===== config.mk =====
export PLATFORM = asap7
export DESIGN_NAME = cla_pipe_adder_flat
export DESIGN_NICKNAME = d
export VERILOG_FILES = /design/src/rtl/cla_pipe_adder_pkg.sv /design/src/rtl/cla_pipe_adder_if.sv /design/src/rtl/cla_pipe_adder_cla4_grp.sv /design/src/rtl/cla_pipe_adder.sv /design/src/flat_wrapper.sv
export SDC_FILE = /design/constraint.sdc
export NUM_CORES = 1
export LEC_CHECK = 0
export ABC_CLOCK_PERIOD_IN_PS = 330
export BUFFER_PORTS_ARGS = -buffer_cell BUFx4_ASAP7_75t_R
export CAP_MARGIN = 15
export CORE_MARGIN = 1.5
export CORE_UTILIZATION = 52
export CORNER = WC
export CTS_CLUSTER_SIZE = 24
export DETAILED_ROUTE_END_ITERATION = 12
export PLACE_DENSITY = 0.77
export SLEW_MARGIN = 20
export SYNTH_ARGS = -nofsm -noshare
export SYNTH_HDL_FRONTEND = slang
export SYNTH_SLANG_ARGS = --single-unit

===== constraint.sdc =====
# times in ps, capacitances in fF
create_clock -name clk -period 330 [get_ports clk]
set_clock_uncertainty 10 [all_clocks]
set_input_delay 33 -clock clk [delete_from_list [all_inputs] [get_ports clk]]
set_output_delay 33 -clock clk [all_outputs]
set_load 5 [all_outputs]

===== src/rtl/cla_pipe_adder_pkg.sv =====
// cla_pipe_pkg
//   Shared constants, helpers and types for the pipelined carry-lookahead
//   adder (cla_pipe_adder) and its 4-bit lookahead group (cla4_grp).
//
//   GRP_W      : width of one lookahead group (4 bits)
//   nstg()     : number of pipeline stages for a given WIDTH / GRP_PER_STG
//   stg_ctl_t  : fixed-width control part of one pipeline stage register
//
// The data part of a stage (resolved low sum bits and unresolved high a/b
// bits) is sized by the WIDTH parameter of the top, so it lives next to the
// control struct as per-stage arrays inside cla_pipe_adder.
package cla_pipe_pkg;

  localparam int GRP_W = 4;

  // Stage count: each stage resolves GRP_PER_STG groups of GRP_W bits.
  function automatic int nstg(input int width, input int grpPerStg);
    return width / (GRP_W * grpPerStg);
  endfunction

  // valid : stage holds a live operation (cleared for bubbles)
  // carry : carry out of the highest bit resolved so far
  // sub   : operation is a subtract (b is inverted group by group)
  typedef struct packed {
    logic valid;
    logic carry;
    logic sub;
  } stg_ctl_t;

endpackage


===== src/rtl/cla_pipe_adder_if.sv =====
// cla_pipe_adder_if
//   Operand/result handshake bundle for cla_pipe_adder.
//
//   Input side : in_valid, in_ready, a, b, c0 (and sub when CLA_PIPE_SUB_EN)
//   Output side: out_valid, out_ready, sum, cout, ovf
//
//   modport master : operand issue / result writeback side
//   modport slave  : the adder itself
//
// Optional feature macro: CLA_PIPE_SUB_EN adds the 1-bit 'sub' operand flag.
interface cla_pipe_adder_if #(
  parameter int WIDTH = 16
);

  logic             in_valid;
  logic             in_ready;
  logic [WIDTH-1:0] a;
  logic [WIDTH-1:0] b;
  logic             c0;
`ifdef CLA_PIPE_SUB_EN
  logic             sub;
`endif
  logic             out_valid;
  logic             out_ready;
  logic [WIDTH-1:0] sum;
  logic             cout;
  logic             ovf;

`ifdef CLA_PIPE_SUB_EN
  modport master (
    output in_valid, a, b, c0, sub, out_ready,
    input  in_ready, out_valid, sum, cout, ovf
  );

  modport slave (
    input  in_valid, a, b, c0, sub, out_ready,
    output in_ready, out_valid, sum, cout, ovf
  );
`else
  modport master (
    output in_valid, a, b, c0, out_ready,
    input  in_ready, out_valid, sum, cout, ovf
  );

  modport slave (
    input  in_valid, a, b, c0, out_ready,
    output in_ready, out_valid, sum, cout, ovf
  );
`endif

endinterface


===== src/rtl/cla_pipe_adder_cla4_grp.sv =====
// cla4_grp
//   Combinational 4-bit carry-lookahead group.
//
//   a_i, b_i : group operand bits
//   cin_i    : carry into bit 0 of the group
//   sum_o    : group sum bits
//   gp_o     : group propagate (all four bits propagate)
//   gg_o     : group generate (independent of cin_i)
//   c3_o     : carry into bit 3, used for signed overflow on the MSB group
module cla4_grp
  import cla_pipe_pkg::*;
(
  input  logic [GRP_W-1:0] a_i,
  input  logic [GRP_W-1:0] b_i,
  input  logic             cin_i,
  output logic [GRP_W-1:0] sum_o,
  output logic             gp_o,
  output logic             gg_o,
  output logic             c3_o
);

  logic [GRP_W-1:0] p;
  logic [GRP_W-1:0] g;
  logic [GRP_W-1:0] c;

  assign p = a_i ^ b_i;
  assign g = a_i & b_i;

  // Every internal carry is a flat sum of products of cin_i and the bit
  // p/g terms, so no carry waits on a lower one.
  assign c[0] = cin_i;
  assign c[1] = g[0] | (p[0] & cin_i);
  assign c[2] = g[1] | (p[1] & g[0]) | (p[1] & p[0] & cin_i);
  assign c[3] = g[2] | (p[2] & g[1]) | (p[2] & p[1] & g[0])
              | (p[2] & p[1] & p[0] & cin_i);

  assign sum_o = p ^ c;
  assign c3_o  = c[3];

  // Group P/G deliberately exclude cin_i so the stage-level lookahead can
  // combine groups without a combinational path through this carry.
  assign gp_o = &p;
  assign gg_o = g[3] | (p[3] & g[2]) | (p[3] & p[2] & g[1])
              | (p[3] & p[2] & p[1] & g[0]);

endmodule


===== src/rtl/cla_pipe_adder.sv =====
// cla_pipe_adder
//   Pipelined, parametrised carry-lookahead adder. A WIDTH-bit add is split
//   into 4-bit lookahead groups; each of the NSTG pipeline stages resolves
//   GRP_PER_STG groups and hands its carry to the next stage in a register.
//   One operation per clock, NSTG cycles latency, full backpressure.
//
//   Parameters
//     WIDTH       : operand/sum width, a multiple of 4*GRP_PER_STG
//     GRP_PER_STG : 4-bit groups resolved per stage
//
//   Ports
//     clk   : rising-edge clock
//     rst_n : synchronous active-low reset
//     bus   : cla_pipe_adder_if.slave
//             in_valid/in_ready/a/b/c0[/sub] in, out_valid/out_ready/
//             sum/cout/ovf out
//
//   Optional feature macro: CLA_PIPE_SUB_EN
//     Defined  : bus.sub=1 computes a-b (b inverted, carry-in forced to 1).
//     Undefined: add only, sub is tied low internally.
module cla_pipe_adder
  import cla_pipe_pkg::*;
#(
  parameter int WIDTH       = 16,
  parameter int GRP_PER_STG = 1
) (
  input  logic             clk,
  input  logic             rst_n,
  cla_pipe_adder_if.slave  bus
);

  localparam int NSTG = nstg(WIDTH, GRP_PER_STG);
  localparam int NGRP = WIDTH / GRP_W;

  // Stage registers: control struct plus data. a_q/b_q are stored full
  // width for simple indexing; the already-resolved low bits are never read
  // again, so synthesis keeps only the unresolved high part.
  stg_ctl_t         ctl_q [NSTG];
  logic [WIDTH-1:0] sum_q [NSTG];
  logic [WIDTH-1:0] a_q   [NSTG];
  logic [WIDTH-1:0] b_q   [NSTG];
  logic             cmsb_q;

  logic             adv;
  logic             subIn;

  // Operands as seen by each stage (stage 0 from the bus, others from the
  // previous stage register).
  logic             stgValid [NSTG];
  logic             stgSub   [NSTG];
  logic             stgCin   [NSTG];
  logic             stgCout  [NSTG];
  logic [WIDTH-1:0] stgA     [NSTG];
  logic [WIDTH-1:0] stgB     [NSTG];
  logic [WIDTH-1:0] stgSum   [NSTG];
  logic [WIDTH-1:0] sum_d    [NSTG];

  wire  [NGRP-1:0]  grpP;
  wire  [NGRP-1:0]  grpG;
  logic [NGRP-1:0]  grpC;
  wire  [GRP_W-1:0] grpSum [NGRP];
  wire              grpC3  [NGRP];

`ifdef CLA_PIPE_SUB_EN
  assign subIn = bus.sub;
`else
  assign subIn = 1'b0;
`endif

  // Whole pipe moves together: it may shift whenever the output slot is
  // empty or being consumed this cycle.
  assign adv          = ~ctl_q[NSTG-1].valid | bus.out_ready;
  assign bus.in_ready = adv;

  // Carry into group n of a stage by full lookahead over the stage's group
  // P/G terms: cin & P[n-1..0] | G[m] & P[n-1..m+1] for every m < n.
  function automatic logic carryInto(
    input logic                   cin,
    input logic [GRP_PER_STG-1:0] p,
    input logic [GRP_PER_STG-1:0] g,
    input int                     n
  );
    logic c;
    logic t;
    c = cin;
    for (int m = 0; m < GRP_PER_STG; m++) begin
      if (m < n) c = c & p[m];
    end
    for (int m = 0; m < GRP_PER_STG; m++) begin
      if (m < n) begin
        t = g[m];
        for (int q = 0; q < GRP_PER_STG; q++) begin
          if (q > m && q < n) t = t & p[q];
        end
        c = c | t;
      end
    end
    return c;
  endfunction

  // Stage inputs. Subtract forces carry-in to 1 regardless of c0.
  always_comb begin
    stgValid[0] = bus.in_valid;
    stgSub[0]   = subIn;
    stgCin[0]   = subIn | bus.c0;
    stgA[0]     = bus.a;
    stgB[0]     = bus.b;
    stgSum[0]   = '0;
    for (int k = 1; k < NSTG; k++) begin
      stgValid[k] = ctl_q[k-1].valid;
      stgSub[k]   = ctl_q[k-1].sub;
      stgCin[k]   = ctl_q[k-1].carry;
      stgA[k]     = a_q[k-1];
      stgB[k]     = b_q[k-1];
      stgSum[k]   = sum_q[k-1];
    end
  end

  // One lookahead group per 4 bits; each group belongs to stage j/GRP_PER_STG
  // and inverts b itself using that stage's carried sub flag.
  for (genvar j = 0; j < NGRP; j++) begin : g_grp
    localparam int K = j / GRP_PER_STG;
    wire [GRP_W-1:0] bEff;

    assign bEff = stgB[K][j*GRP_W +: GRP_W] ^ {GRP_W{stgSub[K]}};

    cla4_grp u_grp (
      .a_i   (stgA[K][j*GRP_W +: GRP_W]),
      .b_i   (bEff),
      .cin_i (grpC[j]),
      .sum_o (grpSum[j]),
      .gp_o  (grpP[j]),
      .gg_o  (grpG[j]),
      .c3_o  (grpC3[j])
    );
  end

  // Group carries and stage carry-out, all in parallel from the stage's
  // incoming carry.
  always_comb begin
    grpC = '0;
    for (int k = 0; k < NSTG; k++) begin
      for (int g = 0; g < GRP_PER_STG; g++) begin
        grpC[k*GRP_PER_STG + g] = carryInto(stgCin[k],
                                            grpP[k*GRP_PER_STG +: GRP_PER_STG],
                                            grpG[k*GRP_PER_STG +: GRP_PER_STG],
                                            g);
      end
      stgCout[k] = carryInto(stgCin[k],
                             grpP[k*GRP_PER_STG +: GRP_PER_STG],
                             grpG[k*GRP_PER_STG +: GRP_PER_STG],
                             GRP_PER_STG);
    end
  end

  // Each stage appends its freshly resolved groups to the sum so far.
  always_comb begin
    for (int k = 0; k < NSTG; k++) begin
      sum_d[k] = stgSum[k];
      for (int g = 0; g < GRP_PER_STG; g++) begin
        sum_d[k][(k*GRP_PER_STG + g)*GRP_W +: GRP_W] = grpSum[k*GRP_PER_STG + g];
      end
    end
  end

  // Valid bits always shift on adv so bubbles travel; data only loads for
  // live operations, which keeps the result registers quiet across bubbles.
  always_ff @(posedge clk) begin
    if (!rst_n) begin
      for (int k = 0; k < NSTG; k++) begin
        ctl_q[k] <= '0;
        sum_q[k] <= '0;
        a_q[k]   <= '0;
        b_q[k]   <= '0;
      end
      cmsb_q <= 1'b0;
    end else if (adv) begin
      for (int k = 0; k < NSTG; k++) begin
        ctl_q[k].valid <= stgValid[k];
        if (stgValid[k]) begin
          ctl_q[k].carry <= stgCout[k];
          ctl_q[k].sub   <= stgSub[k];
          sum_q[k]       <= sum_d[k];
          a_q[k]         <= stgA[k];
          b_q[k]         <= stgB[k];
        end
      end
      if (stgValid[NSTG-1]) begin
        cmsb_q <= grpC3[NGRP-1];
      end
    end
  end

  assign bus.out_valid = ctl_q[NSTG-1].valid;
  assign bus.sum       = sum_q[NSTG-1];
  assign bus.cout      = ctl_q[NSTG-1].carry;
  assign bus.ovf       = cmsb_q ^ ctl_q[NSTG-1].carry;

endmodule


===== src/flat_wrapper.sv =====
// flat-port wrapper written by rule: the top's interface ports become plain ports
module cla_pipe_adder_flat import cla_pipe_pkg::*;
#(
  parameter int WIDTH       = 16,
  parameter int GRP_PER_STG = 1
)
  (clk, rst_n, bus_in_valid, bus_a, bus_b, bus_c0, bus_out_ready, bus_in_ready, bus_out_valid, bus_sum, bus_cout, bus_ovf);
  cla_pipe_adder_if #(.WIDTH(WIDTH)) bus_i ();
  input  logic clk;
  input  logic rst_n;
  input wire logic [$bits(bus_i.in_valid)-1:0] bus_in_valid;
  input wire logic [$bits(bus_i.a)-1:0] bus_a;
  input wire logic [$bits(bus_i.b)-1:0] bus_b;
  input wire logic [$bits(bus_i.c0)-1:0] bus_c0;
  input wire logic [$bits(bus_i.out_ready)-1:0] bus_out_ready;
  output wire logic [$bits(bus_i.in_ready)-1:0] bus_in_ready;
  output wire logic [$bits(bus_i.out_valid)-1:0] bus_out_valid;
  output wire logic [$bits(bus_i.sum)-1:0] bus_sum;
  output wire logic [$bits(bus_i.cout)-1:0] bus_cout;
  output wire logic [$bits(bus_i.ovf)-1:0] bus_ovf;
  assign bus_i.in_valid = bus_in_valid;
  assign bus_i.a = bus_a;
  assign bus_i.b = bus_b;
  assign bus_i.c0 = bus_c0;
  assign bus_i.out_ready = bus_out_ready;
  assign bus_in_ready = bus_i.in_ready;
  assign bus_out_valid = bus_i.out_valid;
  assign bus_sum = bus_i.sum;
  assign bus_cout = bus_i.cout;
  assign bus_ovf = bus_i.ovf;
  cla_pipe_adder #(.WIDTH(WIDTH), .GRP_PER_STG(GRP_PER_STG)) u_core (.clk(clk), .rst_n(rst_n), .bus(bus_i));
endmodule

* Word-level counts from Yosys, hierarchy flattened
Memory sizes are Yosys's and may differ from the RTL's.
Index checks and enable logic that the tools add are counted.
** Storage, ports and cells
- Flip-flop bits (word level) :: 1
- Bits in writable memories :: 204
- Bits of input ports :: 37
- Memories :: 4
- Logic and storage cells :: 196
- Output and inout port bits :: 20
** Operators by class
- Reductions and logical operators :: 5
- Mux-type cells :: 44
- Bitwise logic cells :: 142
** Memories
- u_core.a_q :: words 4, width 16, read ports 3, clocked after Yosys merged registers in 0, wr ports 4, RTL line cla_pipe_adder.sv:40 : logic [WIDTH-1:0] a_q [NSTG];
- u_core.b_q :: words 4, width 16, read ports 3, clocked after Yosys merged registers in 0, wr ports 4, RTL line cla_pipe_adder.sv:41 : logic [WIDTH-1:0] b_q [NSTG];
- u_core.sum_q :: words 4, width 16, read ports 4, clocked after Yosys merged registers in 0, wr ports 4, RTL line cla_pipe_adder.sv:39 : logic [WIDTH-1:0] sum_q [NSTG];
- u_core.ctl_q :: words 4, width 3, read ports 4, clocked after Yosys merged registers in 0, wr ports 4, RTL line cla_pipe_adder.sv:38 : stg_ctl_t ctl_q [NSTG];
** Operators by type and width (number)
- $mux W16 :: 12
- $or A1 B1 Y1 :: 65
- $and A1 B1 Y1 :: 60
- $xor A4 B4 Y4 :: 11
- $mux W1 :: 32
- $and A4 B4 Y4 :: 4
- $reduce_and A4 Y1 :: 4
- $reduce_and A2 Y1 :: 1
- $not A1 Y1 :: 1
- $xor A1 B1 Y1 :: 1

* Depth between registers and ports, before layout
An unclocked memory read counts as a cell.
- Word-level depth :: 9
- Mapped depth :: 6
- Mapped depth without buffers :: 6

* By module
Synthesis repeated with hierarchy kept, for this count alone.
** Second synthesis, totals
- Cells, all modules :: 526
- Area, all modules :: 69.153 um^2
** Modules (own cells, without submodules)
- cla_pipe_adder :: area each 57.664 um^2, sequential area each 28.285 um^2, cells each 430, instances 1
- cla4_grp :: area each 2.872 um^2, sequential area each 0.000 um^2, cells each 24, instances 4

* Worst setup path before layout
No wires, ideal clock.
- Kind :: register to register
- Start point :: mem u_core.a_q[2][12], in the netlist u_core.a_q[0][44]
- End point :: mem u_core.sum_q[3][15]
- Library setup time :: 29.8 ps
- Arrival time :: 329.1 ps
- Stages on the path, launching flop included :: 7
- Setup slack :: -38.9 ps
- Cells stage by stage :: DFFHQNx1 -> INVx1 -> FAx1 -> MAJx2 -> MAJx2 -> XNOR2x2 -> OAI22x1
** RTL lines (RTL line)
- start, declared :: cla_pipe_adder.sv:40
- end, declared :: cla_pipe_adder.sv:39

==> run summary <==
H-tree Lvls -> 3
Failing checks -> negative setup slack
Worst setup EP type -> flip-flop
Initial Utilization -> 53.8%
TritonCTS clock tree -> built
Vias in the first global route -> 3896
Setup WS pre-CTS -> -45.2 ps
Synthesized flop and latch total -> 97
Simple-Gate Fraction of Synth Area -> 13.9%
Int Pwr -> 0.379 mW
Root Driver -> BUFx2
Syn Nets -> 455
Clock sink count -> 97
NetSw -> 0.135 mW
CTS Buf Count -> 9
Critical Path Most Common Cell -> FAx1
Xor-xnor portion of the synthesized cell area -> 4.39%
Die Footprint -> 185 µm²
Worst setup margin -> -62.8 ps
Slew at the pin closest to its max-slew limit -> 107 ps
Distinct cells, synth -> 23
Adder-cell share of the synthesized area -> 5.04%
Combinational power share -> 17.0%
Antenna cells -> 0
Final worst path period need -> 393 ps
IO Port Bufs -> 56
Max stage delay on crit path -> 97 ps
Compound-Gate Fraction of Synth Area -> 19.9%
Placed insts -> 550
Via-to-Cell Ratio -> 6.11
Critical path type -> flip-flop to flip-flop
Fin. Hold Viols -> 0
Layout Nets -> 641
Sequential power share -> 57.6%
Chip width -> 13.6 µm
Io pins -> 57
Post-DP HPWL -> 708 µm
First-pass detailed-route iteration total -> 3
Mapped Area -> 58.4 µm²
Fraction of registers with async set/reset -> 0%
Vias -> 4134
All-Layer GR Usage -> 7.14%
Largest family of logic cells by synthesized area -> compound AO/OA/AOI/OAI gates
Synth Flop Type -> DFFHQNx1
Mapped Cells -> 410
GP Congestion -> 0.511
Rel. slew slack -> 66.5%
Tightest Hold Check Type -> input port to flip-flop
Maximum number of pins on one net before global-route repair -> 30
Seq/Total Area, Yosys -> 48.4%
Crit-path cells -> INVx1 -> FAx1 -> FAx1 -> XOR2x2 -> XNOR2x2 -> OAI21x1
Fin crit share -> 119%
Iter 0 DRT Violations -> 62
CP max stage cell -> DFFHQNx1
Layout Cells excl Fill -> 677
Max-slew violation count -> 0
Grt ovf -> 0
Yosys warns -> 1
Clk buf depth -> 2
Clock latency on the worst-skew pair -> 103 ps
Antenna viol nets, final -> 0
Post-Route WL -> 1100 µm
Worst EP required -> 402 ps
Buffers plus inverters on the worst setup path -> 1
Startpoint Class -> flip-flop
Crit path DAT -> 464 ps
Top Family by Delay on Critical Path -> XOR/XNOR gates
DR WL/cell -> 1.62 µm
Core area -> 109 µm²
Row count -> 38
Global-route wire length before repair -> 1740 µm
Status -> finished, violations left
Setup-failing EPs final -> 85
Core Util, Final -> 73.5%
RSZ-0062 raised after global routing -> yes
Fmax -> 2550 MHz
Filler instances -> 468
Post-Synthesis Mean Instance Area -> 0.142 µm²
Die height -> 13.6 µm
Share of layout cells above drive strength 1 -> 44.4%
Top fanout value on the critical path -> 2
Max-cap viol count -> 0
Residual DRC -> 0
Switching Fraction -> 26.2%
Worst vdd rail ir drop -> 4.07 mV
Static Leak -> 1140 nW
Clk pwr share -> 25.4%
Area grow syn2layout -> 36.6%
Power per Cell Area -> 6450 mW/mm²
Clock slew seen by the registers of the worst setup and hold paths -> 72 ps
synthesized netlist by cell type, types with 2 or more instances:
cell type   n  area, µm²
XNOR2x2    11       1.76
INVx1      59       2.58
OAI21x1    50       5.83
DFFHQNx1   97       28.3
MAJx2      10       1.31
AND3x1     31       2.71
NAND2x1     2      0.175
OAI22x1    18       2.62
FAx1        8       1.63
AO21x1     29       2.54
OR2x2       5      0.437
BUFx3       9      0.787
NOR2x1      4      0.350
OR3x1      45       3.94
BUFx6f      2      0.292
OA211x2     2      0.233
AND2x2      4      0.350
XOR2x2      5      0.802
BUFx2      15       1.09
logic make-up after synthesis:
logic type,after synthesis
buffers and inverters,86
DFF,97
adders and majority gates,18
AOI/OAI and AO/OA,101
xor gates and xnor gates,16
and+or+nand+nor,92
power groups by stage:
stage | clock (mW) | combinational [mW] | sequential [mW]
after global routing | 0.139 | 0.0912 | 0.298
after detailed placement | 0 | 0.0618 | 0.308
after floorplan | 0 | 0.0459 | 0.307
after CTS | 0.132 | 0.0814 | 0.297
final | 0.131 | 0.0875 | 0.297
after global placement | 0 | 0.0610 | 0.308
metal layers:
metal | GRT usage [%] | vias to the layer above | routed length [µm] | part of all wire [%]
M2 | 16.7 | 2197 | 445 | 40
M4 | 2.61 | 30 | 89 | 8.1
M5 | 1.97 | 0 | 35 | 3.2
M7 | 0 | - | 0 | 0
M1 | - | 1715 | - | -
M3 | 13.7 | 192 | 529 | 48
M6 | 0 | 0 | 0 | 0
stage by stage:
stage	power, mW	instance area (µm²)	hold slack, ps	setup TNS [ps]
floorplan	0.352	58.9	35.7	-654
global placement	0.369	67.5	65.6	-199
detailed placement	0.370	67.5	65.7	-280
CTS	0.510	77.3	0.144	-2646
global route	0.528	79.8	-0.0954	-3713
finish	0.515	79.8	8.87	-2757
cell usage in the layout, fill, tap and decap left out, types with 5 or more instances in the layout:
master / n
DFFHQNx1: 97
BUFx3: 10
AND3x1: 31
INVx1: 51
OAI21x1: 50
XNOR2x2: 11
AO21x1: 29
BUFx4: 52
OAI22x1: 18
INVx2: 8
FAx1: 8
MAJx2: 10
XOR2x2: 5
BUFx12f: 6
OR3x1: 45
BUFx6f: 26
BUFx2: 116
sequential cells by signal (all words and copies together), names as in the netlist:
name and cells:
u_core.sum_q 40, u_core.cmsb_q 1, u_core.ctl_q 8, u_core.a_q 24
u_core.b_q 24
tightest hold or removal path: stages:
cell and delay (ps):
BUFx2 23, BUFx4 45, AND3x1 28, AO21x1 26
cell type report:
class	instances	area (µm²)	share of cell area [%]
clock buffer	10	0.860	1.08
inverter	59	2.70	3.38
tap	76	2.22	2.78
sequential	97	28.3	35.5
timing repair buffer	202	19.5	24.4
multi-input combinational	227	25.8	32.3
clock inverter	6	0.496	0.621
path summary, 6_finish.rpt:
check                     startpoint                   to  slack [ps]  cells after the start
setup / recovery  u_core.ctl_q[0][4]  u_core.sum_q[2][10]         -63                      6
hold / removal                 rst_n   u_core.sum_q[1][5]           9                      4
setup reg to reg  u_core.ctl_q[0][4]  u_core.sum_q[2][10]         -63                      6
hold reg to reg   u_core.sum_q[2][5]   u_core.sum_q[3][5]          56                      1
timing repair:
item | 4_1_cts | 5_1_grt
hold buffers | 65 | 22
resized for setup | 60 | 15
setup buffers | 11 | 5
endpoints found under the hold margin | 39 | 22
cloned | 8 | 0
endpoints found under the setup margin | 84 | 89
pin swaps | 23 | 9
Power figures use the tool's default switching activity.
